[config.mk]
export PLATFORM = ihp-sg13g2
export DESIGN_NAME = dp_ram_fifo_ctrl_flat
export DESIGN_NICKNAME = d
export VERILOG_FILES = /design/src/rtl/dp_ram_fifo_ctrl_if.sv /design/src/rtl/dp_ram_fifo_ctrl.sv /design/src/flat_wrapper.sv
export SDC_FILE = /design/constraint.sdc
export NUM_CORES = 1
export LEC_CHECK = 0
export BUFFER_PORTS_ARGS = -buffer_cell sg13g2_buf_4
export CAP_MARGIN = 20
export CORE_ASPECT_RATIO = 2
export CORE_MARGIN = 20
export CORE_UTILIZATION = 43
export CTS_CLUSTER_SIZE = 4
export DETAILED_ROUTE_END_ITERATION = 7
export HOLD_SLACK_MARGIN = 0.02
export PLACE_DENSITY = 0.71
export SLEW_MARGIN = 10
export SYNTH_ARGS = -nofsm -noshare
export SYNTH_HDL_FRONTEND = slang
export SYNTH_SLANG_ARGS = --single-unit
export TNS_END_PERCENT = 10
[constraint.sdc]
create_clock -name CLK -period 1.9 [get_ports CLK]
set_input_delay 0 -clock CLK [delete_from_list [all_inputs] [get_ports CLK]]
set_output_delay 0 -clock CLK [all_outputs]
set_load 0.05 [all_outputs]
[src/rtl/dp_ram_fifo_ctrl_if.sv]
// Push/pop streams plus the 1R/1W dual-port RAM strobes of the FIFO controller.
// LEVEL and ALMOST_FULL exist only when DP_FIFO_LEVEL_EN is defined.
interface dp_ram_fifo_ctrl_if #(
    parameter int ADDR_WIDTH = 4,
    parameter int DATA_WIDTH = 32
);
    logic                  FLUSH;
    logic                  WR_VALID;
    logic                  WR_READY;
    logic [DATA_WIDTH-1:0] WR_DATA;
    logic                  RD_VALID;
    logic                  RD_READY;
    logic [DATA_WIDTH-1:0] RD_DATA;
    logic [ADDR_WIDTH-1:0] AA;
    logic                  CEA;
    logic                  RDWENA;
    logic [ADDR_WIDTH-1:0] AB;
    logic [DATA_WIDTH-1:0] DB;
    logic [DATA_WIDTH-1:0] BWB;
    logic                  CEB;
    logic                  RDWENB;
    logic [DATA_WIDTH-1:0] QA;
`ifdef DP_FIFO_LEVEL_EN
    logic [ADDR_WIDTH+1:0] LEVEL;
    logic                  ALMOST_FULL;
`endif

    modport master (
        output FLUSH, WR_VALID, WR_DATA, RD_READY, QA,
        input  WR_READY, RD_VALID, RD_DATA,
        input  AA, CEA, RDWENA, AB, DB, BWB, CEB, RDWENB
`ifdef DP_FIFO_LEVEL_EN
        , input LEVEL, ALMOST_FULL
`endif
    );

    modport slave (
        input  FLUSH, WR_VALID, WR_DATA, RD_READY, QA,
        output WR_READY, RD_VALID, RD_DATA,
        output AA, CEA, RDWENA, AB, DB, BWB, CEB, RDWENB
`ifdef DP_FIFO_LEVEL_EN
        , output LEVEL, ALMOST_FULL
`endif
    );
endinterface

[src/rtl/dp_ram_fifo_ctrl.sv]
// FIFO controller over a 1R/1W RAM with a 2-entry prefetch buffer (DEPTH+2 words).
// Define DP_FIFO_LEVEL_EN to add the registered LEVEL and ALMOST_FULL outputs.
module dp_ram_fifo_ctrl #(
    parameter int ADDR_WIDTH = 4,
    parameter int DATA_WIDTH = 32
`ifdef DP_FIFO_LEVEL_EN
    , parameter int AFULL_THRESH = (2**ADDR_WIDTH)-2
`endif
) (
    input logic               CLK,
    input logic               RSTN,
    dp_ram_fifo_ctrl_if.slave bus
);
    localparam int DEPTH = 2**ADDR_WIDTH;
    localparam int CW    = ADDR_WIDTH+1;

    logic [ADDR_WIDTH-1:0] wptr_q, wptr_d;
    logic [ADDR_WIDTH-1:0] rptr_q, rptr_d;
    logic [CW-1:0]         ram_cnt_q, ram_cnt_d;
    logic [DATA_WIDTH-1:0] buf0_q, buf0_d;
    logic [DATA_WIDTH-1:0] buf1_q, buf1_d;
    logic [1:0]            occ_q, occ_d;
    logic                  inflight_q, inflight_d;
    logic                  run_q;
    logic                  wr_ready;
    logic                  push;
    logic                  pop;
    logic                  issue;

    // run_q keeps WR_READY low until the first edge after reset release
    assign wr_ready = run_q & ~bus.FLUSH & (ram_cnt_q < CW'(DEPTH));
    assign push     = bus.WR_VALID & wr_ready;
    assign pop      = (occ_q != 2'd0) & bus.RD_READY;
    assign issue    = ~bus.FLUSH & (ram_cnt_q != '0) &
                      (({1'b0, occ_q} + {2'b00, inflight_q}) <
                       (3'd2 + {2'b00, pop}));

    always_comb begin
        wptr_d     = wptr_q + ADDR_WIDTH'(push);
        rptr_d     = rptr_q + ADDR_WIDTH'(issue);
        ram_cnt_d  = ram_cnt_q + CW'(push) - CW'(issue);
        inflight_d = issue;
        buf0_d     = buf0_q;
        buf1_d     = buf1_q;
        occ_d      = occ_q;
        if (pop) begin
            buf0_d = buf1_q;
            occ_d  = occ_q - 2'd1;
        end
        // returning word lands behind whatever survives this cycle's pop
        if (inflight_q) begin
            if (occ_d == 2'd0) begin
                buf0_d = bus.QA;
            end else begin
                buf1_d = bus.QA;
            end
            occ_d = occ_d + 2'd1;
        end
        if (bus.FLUSH) begin
            wptr_d     = '0;
            rptr_d     = '0;
            ram_cnt_d  = '0;
            inflight_d = 1'b0;
            buf0_d     = '0;
            buf1_d     = '0;
            occ_d      = 2'd0;
        end
    end

    always_ff @(posedge CLK or negedge RSTN) begin
        if (!RSTN) begin
            wptr_q     <= '0;
            rptr_q     <= '0;
            ram_cnt_q  <= '0;
            inflight_q <= 1'b0;
            buf0_q     <= '0;
            buf1_q     <= '0;
            occ_q      <= 2'd0;
            run_q      <= 1'b0;
        end else begin
            wptr_q     <= wptr_d;
            rptr_q     <= rptr_d;
            ram_cnt_q  <= ram_cnt_d;
            inflight_q <= inflight_d;
            buf0_q     <= buf0_d;
            buf1_q     <= buf1_d;
            occ_q      <= occ_d;
            run_q      <= 1'b1;
        end
    end

    assign bus.WR_READY = wr_ready;
    assign bus.RD_VALID = (occ_q != 2'd0);
    assign bus.RD_DATA  = buf0_q;
    assign bus.AA       = rptr_q;
    assign bus.CEA      = issue;
    assign bus.RDWENA   = 1'b1;
    assign bus.AB       = wptr_q;
    assign bus.DB       = bus.WR_DATA;
    assign bus.BWB      = '1;
    assign bus.CEB      = push;
    assign bus.RDWENB   = ~push;

`ifdef DP_FIFO_LEVEL_EN
    localparam int LW = ADDR_WIDTH+2;

    logic [LW-1:0] level_q, level_d;
    logic          afull_q, afull_d;

    always_comb begin
        level_d = LW'(ram_cnt_d) + LW'(occ_d) + LW'(inflight_d);
        afull_d = (level_d >= LW'(AFULL_THRESH));
    end

    always_ff @(posedge CLK or negedge RSTN) begin
        if (!RSTN) begin
            level_q <= '0;
            afull_q <= 1'b0;
        end else begin
            level_q <= level_d;
            afull_q <= afull_d;
        end
    end

    assign bus.LEVEL       = level_q;
    assign bus.ALMOST_FULL = afull_q;
`endif
endmodule
[src/flat_wrapper.sv]
// flat-port wrapper written by rule: the top's interface ports become plain ports
module dp_ram_fifo_ctrl_flat 
#(
    parameter int ADDR_WIDTH = 4,
    parameter int DATA_WIDTH = 32

)
  (CLK, RSTN, bus_FLUSH, bus_WR_VALID, bus_WR_DATA, bus_RD_READY, bus_QA, bus_WR_READY, bus_RD_VALID, bus_RD_DATA, bus_AA, bus_CEA, bus_RDWENA, bus_AB, bus_DB, bus_BWB, bus_CEB, bus_RDWENB);
  dp_ram_fifo_ctrl_if #(.ADDR_WIDTH(ADDR_WIDTH), .DATA_WIDTH(DATA_WIDTH)) bus_i ();
  input logic CLK;
  input logic RSTN;
  input wire logic [$bits(bus_i.FLUSH)-1:0] bus_FLUSH;
  input wire logic [$bits(bus_i.WR_VALID)-1:0] bus_WR_VALID;
  input wire logic [$bits(bus_i.WR_DATA)-1:0] bus_WR_DATA;
  input wire logic [$bits(bus_i.RD_READY)-1:0] bus_RD_READY;
  input wire logic [$bits(bus_i.QA)-1:0] bus_QA;
  output wire logic [$bits(bus_i.WR_READY)-1:0] bus_WR_READY;
  output wire logic [$bits(bus_i.RD_VALID)-1:0] bus_RD_VALID;
  output wire logic [$bits(bus_i.RD_DATA)-1:0] bus_RD_DATA;
  output wire logic [$bits(bus_i.AA)-1:0] bus_AA;
  output wire logic [$bits(bus_i.CEA)-1:0] bus_CEA;
  output wire logic [$bits(bus_i.RDWENA)-1:0] bus_RDWENA;
  output wire logic [$bits(bus_i.AB)-1:0] bus_AB;
  output wire logic [$bits(bus_i.DB)-1:0] bus_DB;
  output wire logic [$bits(bus_i.BWB)-1:0] bus_BWB;
  output wire logic [$bits(bus_i.CEB)-1:0] bus_CEB;
  output wire logic [$bits(bus_i.RDWENB)-1:0] bus_RDWENB;
  assign bus_i.FLUSH = bus_FLUSH;
  assign bus_i.WR_VALID = bus_WR_VALID;
  assign bus_i.WR_DATA = bus_WR_DATA;
  assign bus_i.RD_READY = bus_RD_READY;
  assign bus_i.QA = bus_QA;
  assign bus_WR_READY = bus_i.WR_READY;
  assign bus_RD_VALID = bus_i.RD_VALID;
  assign bus_RD_DATA = bus_i.RD_DATA;
  assign bus_AA = bus_i.AA;
  assign bus_CEA = bus_i.CEA;
  assign bus_RDWENA = bus_i.RDWENA;
  assign bus_AB = bus_i.AB;
  assign bus_DB = bus_i.DB;
  assign bus_BWB = bus_i.BWB;
  assign bus_CEB = bus_i.CEB;
  assign bus_RDWENB = bus_i.RDWENB;
  dp_ram_fifo_ctrl #(.ADDR_WIDTH(ADDR_WIDTH), .DATA_WIDTH(DATA_WIDTH)) u_core (.CLK(CLK), .RSTN(RSTN), .bus(bus_i));
endmodule
Word level (Yosys, flattened, before mapping) --
Index checks and enable logic that the tools add are counted.
Storage, ports and cells: register bits after elaboration 81, bits of input ports 69, output and inout bits 110, logic and storage cells 46
Cells by class: add/sub/neg operators 8, magnitude comparators 2, equality and inequality tests 1, multiplexer cells 14, bitwise logic cells 8, reduce and logical (&&, ||, !) cells 5
Operators by type and width (number):
- $mux W32 | 7
- $add A4 B1 Y4 | 2
- $mux W4 | 2
- $and A1 B1 Y1 | 6
- $mux W2 | 3
- $add A5 B1 Y5 | 1
- $lt A5 B5 Y1 const B | 1
- $mux W5 | 1
- $reduce_bool A5 Y1 | 1
- $sub A5 B1 Y5 | 1
- $reduce_bool A2 Y1 | 2
- $add A2 B1 Y3 | 1
- $add A2 B1 Y3 const A | 1
- $lt A3 B3 Y1 | 1
- $add A2 B1 Y2 const B | 1
- $logic_not A2 Y1 | 1
- $ne A2 B2 Y1 const B | 1
- $not A1 Y1 | 2
- $reduce_and A2 Y1 | 1
- $sub A2 B1 Y2 const B | 1
- $mux W1 | 1

Depth between registers and ports, before layout --
Gate-level depths: netlist (run 1).
depth after elaboration 7, gate-level depth with buffers 7, gate-level depth less buffers 6

Least setup slack after synthesis (run 1) --
No wires, ideal clock.
path kind register to register, start point register u_core.inflight_q, end point register u_core.ram_cnt_q[0], library setup time 0.125 ns, arrival time 1.488 ns, data required time 1.775 ns, path slack 0.287 ns, cell stages (with the launch flop) 7, path buffers 1, clock period less this slack 1.613 ns, cells stage by stage dfrbpq_1 -> buf_8 -> nand2b_2 -> a21o_1 -> a221oi_1 -> xnor2_1 -> nor2b_1
On the way: longest elaborated chain between the ends 5
RTL lines:
- from (decl) | RTL line dp_ram_fifo_ctrl.sv:23 | logic inflight_q, inflight_d;
- from (signal assigned) | RTL line dp_ram_fifo_ctrl.sv:84 | inflight_q <= inflight_d;
- $add A2 B1 Y3 | RTL line dp_ram_fifo_ctrl.sv:35 | (({1'b0, occ_q} + {2'b00, inflight_q}) <
- $lt A3 B3 Y1 | RTL line dp_ram_fifo_ctrl.sv:35
- $and A1 B1 Y1 | RTL line dp_ram_fifo_ctrl.sv:34 | assign issue = ~bus.FLUSH & (ram_cnt_q != '0) &
- via bus_CEA | RTL line flat_wrapper.sv:21 | output wire logic [$bits(bus_i.CEA)-1:0] bus_CEA;
- $sub A5 B1 Y5 | RTL line dp_ram_fifo_ctrl.sv:41 | ram_cnt_d = ram_cnt_q + CW'(push) - CW'(issue);
- $mux W5 | RTL line dp_ram_fifo_ctrl.sv:59 | if (bus.FLUSH) begin
- via u_core.ram_cnt_d[0] | RTL line dp_ram_fifo_ctrl.sv:19 | logic [CW-1:0] ram_cnt_q, ram_cnt_d;
- to (signal assigned) | RTL line dp_ram_fifo_ctrl.sv:83 | ram_cnt_q <= ram_cnt_d;
- to (decl) | RTL line dp_ram_fifo_ctrl.sv:19
The timed path passes the listed nets, and every way through them passes these cells. A chain may end at the register's enable or synchronous reset.

Worst setup path after layout (run 1) --
start point register u_core.occ_q[0], end point register u_core.buf1_q[8]
On the way: longest elaborated chain between the ends 6, elaborated cells on any way between the ends 7, classes of those cells 1 x add/sub; 1 x eq/ne; 1 x mux; 1 x bitwise; 3 x reduce/logical
RTL lines:
- from (decl) | RTL line dp_ram_fifo_ctrl.sv:22 | logic [1:0] occ_q, occ_d;
- from (signal assigned) | RTL line dp_ram_fifo_ctrl.sv:78 | occ_q <= 2'd0;
- from (signal assigned) | RTL line dp_ram_fifo_ctrl.sv:87 | occ_q <= occ_d;
- parallel branches: the longest is 2 deep, another holds $sub A2 B1 Y2
- $mux W2 * | RTL line dp_ram_fifo_ctrl.sv:46 | if (pop) begin
- $logic_not A2 Y1 * | RTL line dp_ram_fifo_ctrl.sv:52 | if (occ_d == 2'd0) begin
- $ne A2 B2 Y1 (no source line) *
- $reduce_and A2 Y1 (no source line) *
- to (signal assigned) | RTL line dp_ram_fifo_ctrl.sv:86 | buf1_q <= buf1_d;
- to (decl) | RTL line dp_ram_fifo_ctrl.sv:21 | logic [DATA_WIDTH-1:0] buf1_q, buf1_d;
Every way passes the cells marked *.

==> results.ini, run 1 <==
[status]
status=finished with violations
failed_checks=fanout limit

[synthesis]
synth_cell_types=29
ys.flop_type=dfrbpq_1
synthesis.area_mm2=0.00762
synth_area_per_cell_um2=15.7
synth-seq-area-share_pct=52.1
synth_area_leaders=dfrbpq_1 52%, buf_1 8.8%, mux2_1 7.6%
netlist_top_cells_count=92 x buf_1, 81 x dfrbpq_1, 77 x nor2_1
yosysMostFrequentCell=buf_1
ys_warn_count=1
synth_top_area_share_pct=52.1
synth_cells=487
synth_top_area_cell=dfrbpq_1
synth_seq_cells=81

[detailed_routing]
dr_total_vias=3658
routed_via_density=5.58
drtAntennaViolNets=0
detail_route.first_pass.iterations=4
drc_errors=0
drt-initial-drc-count=161
routed_wl_mm=18.0
wl_per_cell_um=27.4

[sta]
finalMaxSlewViolations=0
hold_viol=0
setup_viol=0
min_period_ns=1.43
relSlewSlack_pct=83.8
fmax_mhz=701
tns_ns=0
worst_pin_slew_ns=0.405
skew_ns=0.00414
drv_fanout=1
rsz0062_at_grt=false
min_period_over_period_pct=75.0

[pwr]
combPwrFrac_pct=26.7
power_leakage_nw=506
ir_worst_vdd_uv=6320
p_clk_share_pct=29.1
p_sw_share_pct=27.0
power_density_mw_per_mm2=599
intPower_mw=4.65
switching_power_mw=1.72
p_seq_share_pct=44.2

[min_path]
min_path_type=in -> reg

[die]
dieArea_mm2=0.0306
fp.dieH_um=228
io_pins=179
nWellTaps=0
initial_core_util_pct=44.0
core_area_mm2=0.0173
dieWidth_um=134
rows=49

[global_route]
antenna_found_initial=0
grt_usage_pct=8.24
grt_pass1_vias=3830
grt_max_degree=17
overflow=0
grt_pass1_wl_mm=27.3

[clocking]
clockBufferDepth=2
cts_tree=built
htreeDepth=4
clk_pin_slew_ns=0.03
cts_sinks=81
insertion_delay_ns=0.29
post-cts-setup-buffers=0
clockRootBuffer=buf_8
numCtsBuffers=17

[setup_path]
path_cells=nor2b_1, nor2_1, nor2b_1, buf_1, nand2_1, a21oi_1
cpPeakStageDelay_ns=0.33
cp_slowest_cell=nor2b_1
cp.buffers_inverters=1
reg2reg_slack_ns=0.47
worstSetupStartpointType=register
cpMostUsedCell=nor2b_1
end_kind=register
worst_ep_required_time_ns=2.06
worst-path-max-fanout=8
cp_top_family=simple AND/OR/NAND/NOR gates
crit_type=reg -> reg
arrival_ns=1.59

[finish]
syn_to_final_growth_pct=39.4
diodes=0
drive_above_1_share_pct=16.0
post-route-util_pct=61.3
final_nets=712

[place]
io_buffers=81
place_congestion=0.546
post-dp-hpwl_mm=12.6

[flow_run]
drv_cap=0

-- cells in the final DEF, fill, tap and decap left out, types with 4 or more instances in the layout --
master / instances
a21oi_1: 38
buf_1: 46
buf_16: 16
buf_2: 4
buf_4: 81
dfrbpq_1: 81
dlygate4sd3_1: 66
inv_1: 19
mux2_1: 32
nand2_1: 70
nand4_1: 4
nor2_1: 77
nor2b_1: 6
nor3_1: 40
o21ai_1: 4
tiehi: 34
xnor2_1: 6
xor2_1: 4
-- what timing repair did --
item,in CTS,in global routing
hold endpoints to repair,101,0
resized for setup,0,0
hold buffers,66,0
-- worst paths after layout --
check,startpoint,cells past startpoint,endpoint
hold reg to reg,u_core.buf1_q[26],2,u_core.buf1_q[26]
hold / removal,bus_RD_READY,5,u_core.occ_q[0]
max in group asynchronous,RSTN,5,u_core.buf1_q[11]
setup / recovery,u_core.occ_q[0],6,u_core.buf1_q[8]
min in group asynchronous,RSTN,2,u_core.buf1_q[26]
setup reg to reg,u_core.occ_q[0],6,u_core.buf1_q[8]
-- state kept, by name (all words and copies together), names as in the netlist --
register and count:
u_core.buf1_q 32, u_core.bus.AA 4, u_core.bus.AB 4, u_core.bus.RD_DATA 32, u_core.inflight_q 1, u_core.occ_q 2
u_core.ram_cnt_q 5, u_core.run_q 1
-- routing by layer --
metal / track usage (%) / routed length, um / vias up
Metal1: - / - / 1903
Metal3: 12.3 / 7990 / 57
Metal5: 0 / 0 / -
Metal2: 21.8 / 9710 / 1698
Metal4: 0 / 276 / 0
-- stage by stage --
step | std cells | cell area, um2 | hold slack [ns] | setup WS, ns | total power [mW]
after floorplan | 520 | 7860 | 0.0970 | 0.287 | 3.92
after global placement | 558 | 8720 | 0.000199 | 0.561 | 4.36
after detailed placement | 558 | 8720 | 0.000199 | 0.495 | 4.39
after CTS | 656 | 10600 | 0.0673 | 0.473 | 6.40
after global routing | 656 | 10600 | 0.103 | 0.338 | 6.60
final | 656 | 10600 | 0.0791 | 0.474 | 6.36
-- cell families after synthesis --
kind of cell / after synthesis / share of synthesized area (%)
multiplexers: 32 / 7.62
flip-flops: 81 / 52.1
AND/OR/NAND/NOR: 219 / 23.2
XOR/XNOR: 10 / 1.90
buffers and inverters: 98 / 9.45
other: 1 / 0.0952
AO/OA/AOI/OAI: 46 / 5.69
-- layout make-up --
class,count,area (um2)
Inverter,5,29.0
Sequential cell,81,3970
Fill cell,897,6710
Timing Repair Buffer,197,2620
Tie cell,34,247
Clock inverter,15,81.6
Clock buffer,17,749
Multi-Input combinational cell,307,2930
-- worst reg2reg max path, stage delays in order, from the launching register on --
cell	delay, ns
dfrbpq_1	0.23
nor2b_1	0.20
nor2_1	0.09
nor2b_1	0.33
buf_1	0.29
nand2_1	0.09
a21oi_1	0.08
-- power by group through the flow --
stage	clock, mW	sequential [mW]	combinational [mW]
6_report	1.85	2.81	1.70
4_1_cts	1.87	2.82	1.71
3_5_place_dp	0	2.84	1.56
3_3_place_gp	0	2.83	1.53
2_1_floorplan	0	3.15	0.773
5_1_grt	1.95	2.84	1.82
Note: power is estimated with default switching activity, not from simulation.
==> run 2: changes to the inputs <==
PLACE_DENSITY = 0.74   (was 0.71)
clock period = 1.3 ns   (was 1.9 ns; I/O delays follow)
==> run 2 against run 1 <==
The flow still finishes with violations (fanout limit). Sequential power grew 46%. Global-route usage grew 0.60 points. Largest cell class unchanged. First-iteration DRC count grew 92%. Clock skew grew 0.0029 ns. Register-to-register slack lost 0.37 ns.
==> results.ini, run 2 (synthesis gave the netlist of run 1 again) <==
[status]
status=finished with violations
failed_checks=fanout limit

[place]
post-dp-hpwl_mm=12.5
place_area_mm2=0.00883
dp_slack_ns=0.0722
dp.cells=563
io_buffers=81
place_congestion=0.546

[pwr]
ir_worst_vdd_uv=11700
power_density_mw_per_mm2=870
p_total_mw=9.39
power_leakage_nw=506

[sta]
finalMaxSlewViolations=0
worst_slack_ns=0.0917
relSlewSlack_pct=89.7
setup_viol=0
skew_ns=0.00700
fmax_mhz=828
worst_pin_slew_ns=0.258
min_period_over_period_pct=92.9
drv_fanout=1
min_period_ns=1.21
hold_viol=0

[detailed_routing]
routed_via_density=5.70
wl_per_cell_um=28.3
drc_errors=0
detail_route.first_pass.iterations=5
drt-initial-drc-count=309
dr_total_vias=3799
drtAntennaViolNets=0
routed_wl_mm=18.9

[die]
initial_core_util_pct=44.0
io_pins=179
fp.dieH_um=228
dieWidth_um=134
nWellTaps=0
rows=49
core_area_mm2=0.0173
dieArea_mm2=0.0306

[global_route]
grt_use_metal4_pct=0.108
grt_usage_pct=8.83
grt.metal2_usage_pct=23.3
antenna_found_initial=0
grt_pass1_vias=3951
grt_max_degree=17
grt_pass1_wl_mm=29.1
use_metal3_pct=13.2
top_usage_layer=Metal2
overflow=0

[finish]
regArea_mm2=0.00397
final_nets=723
drive_above_1_share_pct=17.8
syn_to_final_growth_pct=41.7
final_area_mm2=0.0108
multiInputGateArea_mm2=0.00293
layout_common_cells=82 x buf_4, 81 x dfrbpq_1, 77 x nor2_1, 69 x nand2_1, 66 x dlygate4sd3_1
layout.cells.non_filler=667
diodes=0
final_common_cell=buf_4
fillers=853

[clocking]
clk_pin_slew_ns=0.03
cts_sinks=81
htreeDepth=4
clockRootBuffer=buf_8
cts_tree=built
clockBufferDepth=2
insertion_delay_ns=0.30
numCtsBuffers=17

[setup_path]
end_kind=output port
worstSetupStartpointType=register
arrival_ns=1.21
worst-path-max-fanout=5
crit_type=reg -> out
worst_ep_required_time_ns=1.30

[flow_run]
drv_cap=0

[min_path]
min_path_type=in -> reg

==> run 2: worst paths after layout <==
kind / slack (ns) / from / end / cells past startpoint
setup / recovery: 0.09 / u_core.inflight_q / bus_CEA / 5
hold / removal: 0.06 / bus_RD_READY / u_core.occ_q[0] / 5
setup reg to reg: 0.10 / u_core.ram_cnt_q[4] / u_core.ram_cnt_q[2] / 7
hold reg to reg: 0.30 / u_core.buf1_q[17] / u_core.buf1_q[17] / 2
max in group asynchronous: 0.54 / RSTN / u_core.buf1_q[25] / 4
min in group asynchronous: 0.29 / RSTN / u_core.bus.RD_DATA[4] / 2
==> run 2: what timing repair did <==
action | CTS | global route
endpoints found under the hold margin | 102 | 0
resized for setup | 0 | 6
endpoints found under the setup margin | 0 | 20
hold buffers | 66 | 0
setup buffers | 0 | 6
==> run 2: area by class of cell <==
cell class	count	area share, %
clock inverter	15	0.756
multi-input combinational	307	27.2
inverter	5	0.269
timing repair buffer	208	25.8
tie	34	2.29
sequential	81	36.8
clock buffer	17	6.94
==> run 2: metrics by stage <==
stage | utilization [%] | TNS (ns) | hold slack [ns]
after floorplan | - | -1.80 | 0.0970
after global routing | 62.3 | -0.00583 | 0.0675
after detailed placement | 50.9 | 0 | 0.000199
final | 62.3 | 0 | 0.0569
after global placement | 50.9 | 0 | 0.000199
after CTS | 61.9 | 0 | 0.0724
==> run 2: critical path: stages (launching register included) <==
cell	delay (ns)
dfrbpq_1	0.21
nand2b_2	0.14
a21o_1	0.16
a221oi_1	0.15
buf_2	0.13
buf_4	0.13
==> run 2: layer usage <==
metal / wire (um) / part of all wire, %
Metal3: 8380 / 44
Metal2: 9890 / 52
Metal5: 0 / 0
Metal4: 594 / 3.1
==> run 2: report_power, final <==
part           switching (mW)  internal [mW]
clock                   0.831           1.87
combinational            1.53           1.04
sequential              0.186           3.93
total                    2.55           6.85
==> run 3: changes to the inputs <==
CORE_UTILIZATION = 46   (was 43)
PLACE_DENSITY = 0.79   (was 0.74)
==> run 3 against run 2 <==
The run still ends with fanout limit unresolved. Die area fell by 5.0%. Sequential share of layout area is the same. Highest routed layer is now Metal5. Global-route usage rose by 0.68 points. Largest cell class unchanged. Clock skew is 0.0014 ns lower. First-iteration DRC count down 32%. Critical path depth up 1. Non-clock buffer count rose by 1. Maximum frequency shrank 1.8%.
==> results.ini, run 3 (synthesis gave the netlist of run 1 again) <==
[status]
status=finished with violations
failed_checks=fanout limit

[place]
io_buffers=81
place_congestion=0.546
dp_slack_ns=0.0815
post-dp-hpwl_mm=13.2

[die]
dieArea_mm2=0.0291
initial_core_util_pct=47.3
nWellTaps=0
fp.dieH_um=222
rows=47
core_area_mm2=0.0161
io_pins=179
dieWidth_um=131

[detailed_routing]
drtAntennaViolNets=0
wl_per_cell_um=29.3
detail_route.first_pass.iterations=5
metal3_length_mm=8.34
drt-initial-drc-count=211
highest_layer=Metal5
metal4_length_um=701
routed_via_density=5.83
routed_wl_mm=19.6
drc_errors=0
dr_total_vias=3895
wl_metal2_mm=10.5

[sta]
relSlewSlack_pct=88.4
worst_pin_slew_ns=0.290
min_period_over_period_pct=94.6
worst_slack_ns=0.0699
setup_viol=0
min_period_ns=1.23
hold_viol=0
rsz0062_at_grt=true
fmax_mhz=813
finalMaxSlewViolations=0
drv_fanout=1
tns_ns=0
skew_ns=0.00559

[finish]
diodes=0
fillers=746
final_common_cell=buf_4
final_nets=724
regArea_mm2=0.00397
syn_to_final_growth_pct=41.7
drive_above_1_share_pct=18.7
layout_common_cells=84 x buf_4, 81 x dfrbpq_1, 77 x nor2_1, 69 x nand2_1, 66 x dlygate4sd3_1
multiInputGateArea_mm2=0.00293

[clocking]
post-cts-setup-buffers=0
clk_pin_slew_ns=0.03
insertion_delay_ns=0.29
htreeDepth=4
clockBufferDepth=2
cts_sinks=81
cts_tree=built
numCtsBuffers=17
clockRootBuffer=buf_8

[min_path]
min_path_type=in -> reg

[pwr]
ir_worst_vdd_uv=13400
power_density_mw_per_mm2=872
power_leakage_nw=429

[global_route]
antenna_found_initial=0
grt_max_degree=17
grt_pass1_vias=4005
grt_usage_pct=9.51
overflow=0
grt_pass1_wl_mm=29.8

[flow_run]
drv_cap=0

[setup_path]
worst_ep_required_time_ns=1.48
end_kind=register
worstSetupStartpointType=register
worst-path-max-fanout=7
crit_type=reg -> reg
arrival_ns=1.41

==> run 3: changes by cell type in the layout (fill, tap and decap cells not counted) <==
cell / delta
buf_1: -5
buf_8: -2
buf_2: +6
buf_4: +2
==> run 3: repair_timing <==
action	4_1_cts	5_1_grt
hold endpoints to repair	101	0
endpoints found under the setup margin	0	23
hold buffers	66	0
resized for setup	0	8
==> run 3: path summary, 6_finish.rpt <==
| path | start | to | slack, ns | cells past startpoint |
|---|---|---|---|---|
| worst min register to register | u_core.buf1_q[5] | u_core.buf1_q[5] | 0.30 | 2 |
| worst max register to register | u_core.ram_cnt_q[4] | u_core.ram_cnt_q[3] | 0.07 | 6 |
| worst min-delay path | bus_RD_READY | u_core.occ_q[1] | 0.09 | 4 |
| min in group asynchronous | RSTN | u_core.bus.RD_DATA[10] | 0.31 | 2 |
| worst max-delay path | u_core.ram_cnt_q[4] | u_core.ram_cnt_q[3] | 0.07 | 6 |
| max in group asynchronous | RSTN | u_core.buf1_q[2] | 0.50 | 4 |
==> run 3: report_power, final <==
group / switching [mW] / internal, mW
Combinational: 1.55 / 1.05
Clock: 0.829 / 1.87
Sequential: 0.196 / 3.93
Total: 2.57 / 6.85
==> run 3: stage by stage <==
step	area, um2	utilization, %	power, mW	cells	hold WS [ns]
final	10800	67.0	9.42	668	0.0934
after global routing	10800	67.0	9.76	668	0.0916
after CTS	10800	66.9	9.42	668	0.0754
after detailed placement	8870	55.0	6.48	570	0.000199
after global placement	8870	55.0	6.41	570	0.000199
after floorplan	7860	-	5.74	520	0.0970
==> run 3: layout make-up <==
cell class | instances | share of cell area, %
Sequential cell | 81 | 36.8
Multi-Input combinational cell | 307 | 27.2
Timing Repair Buffer | 209 | 25.8
Clock buffer | 17 | 6.94
Tie cell | 34 | 2.29
Clock inverter | 15 | 0.756
Inverter | 5 | 0.269
==> run 3: metal layers <==
layer   GRT usage [%]  vias up
Metal1              -     1921
Metal5              0        -
Metal3           13.4      109
Metal4          0.198        2
Metal2           26.3     1863
==> run 3: worst max-delay path: stages, from the launching register on <==
cell and delay [ns]:
dfrbpq_1 0.21, nor2_2 0.08, nand3_1 0.20, inv_2 0.15
nand4_1 0.19, nor4_1 0.16, or3_1 0.13
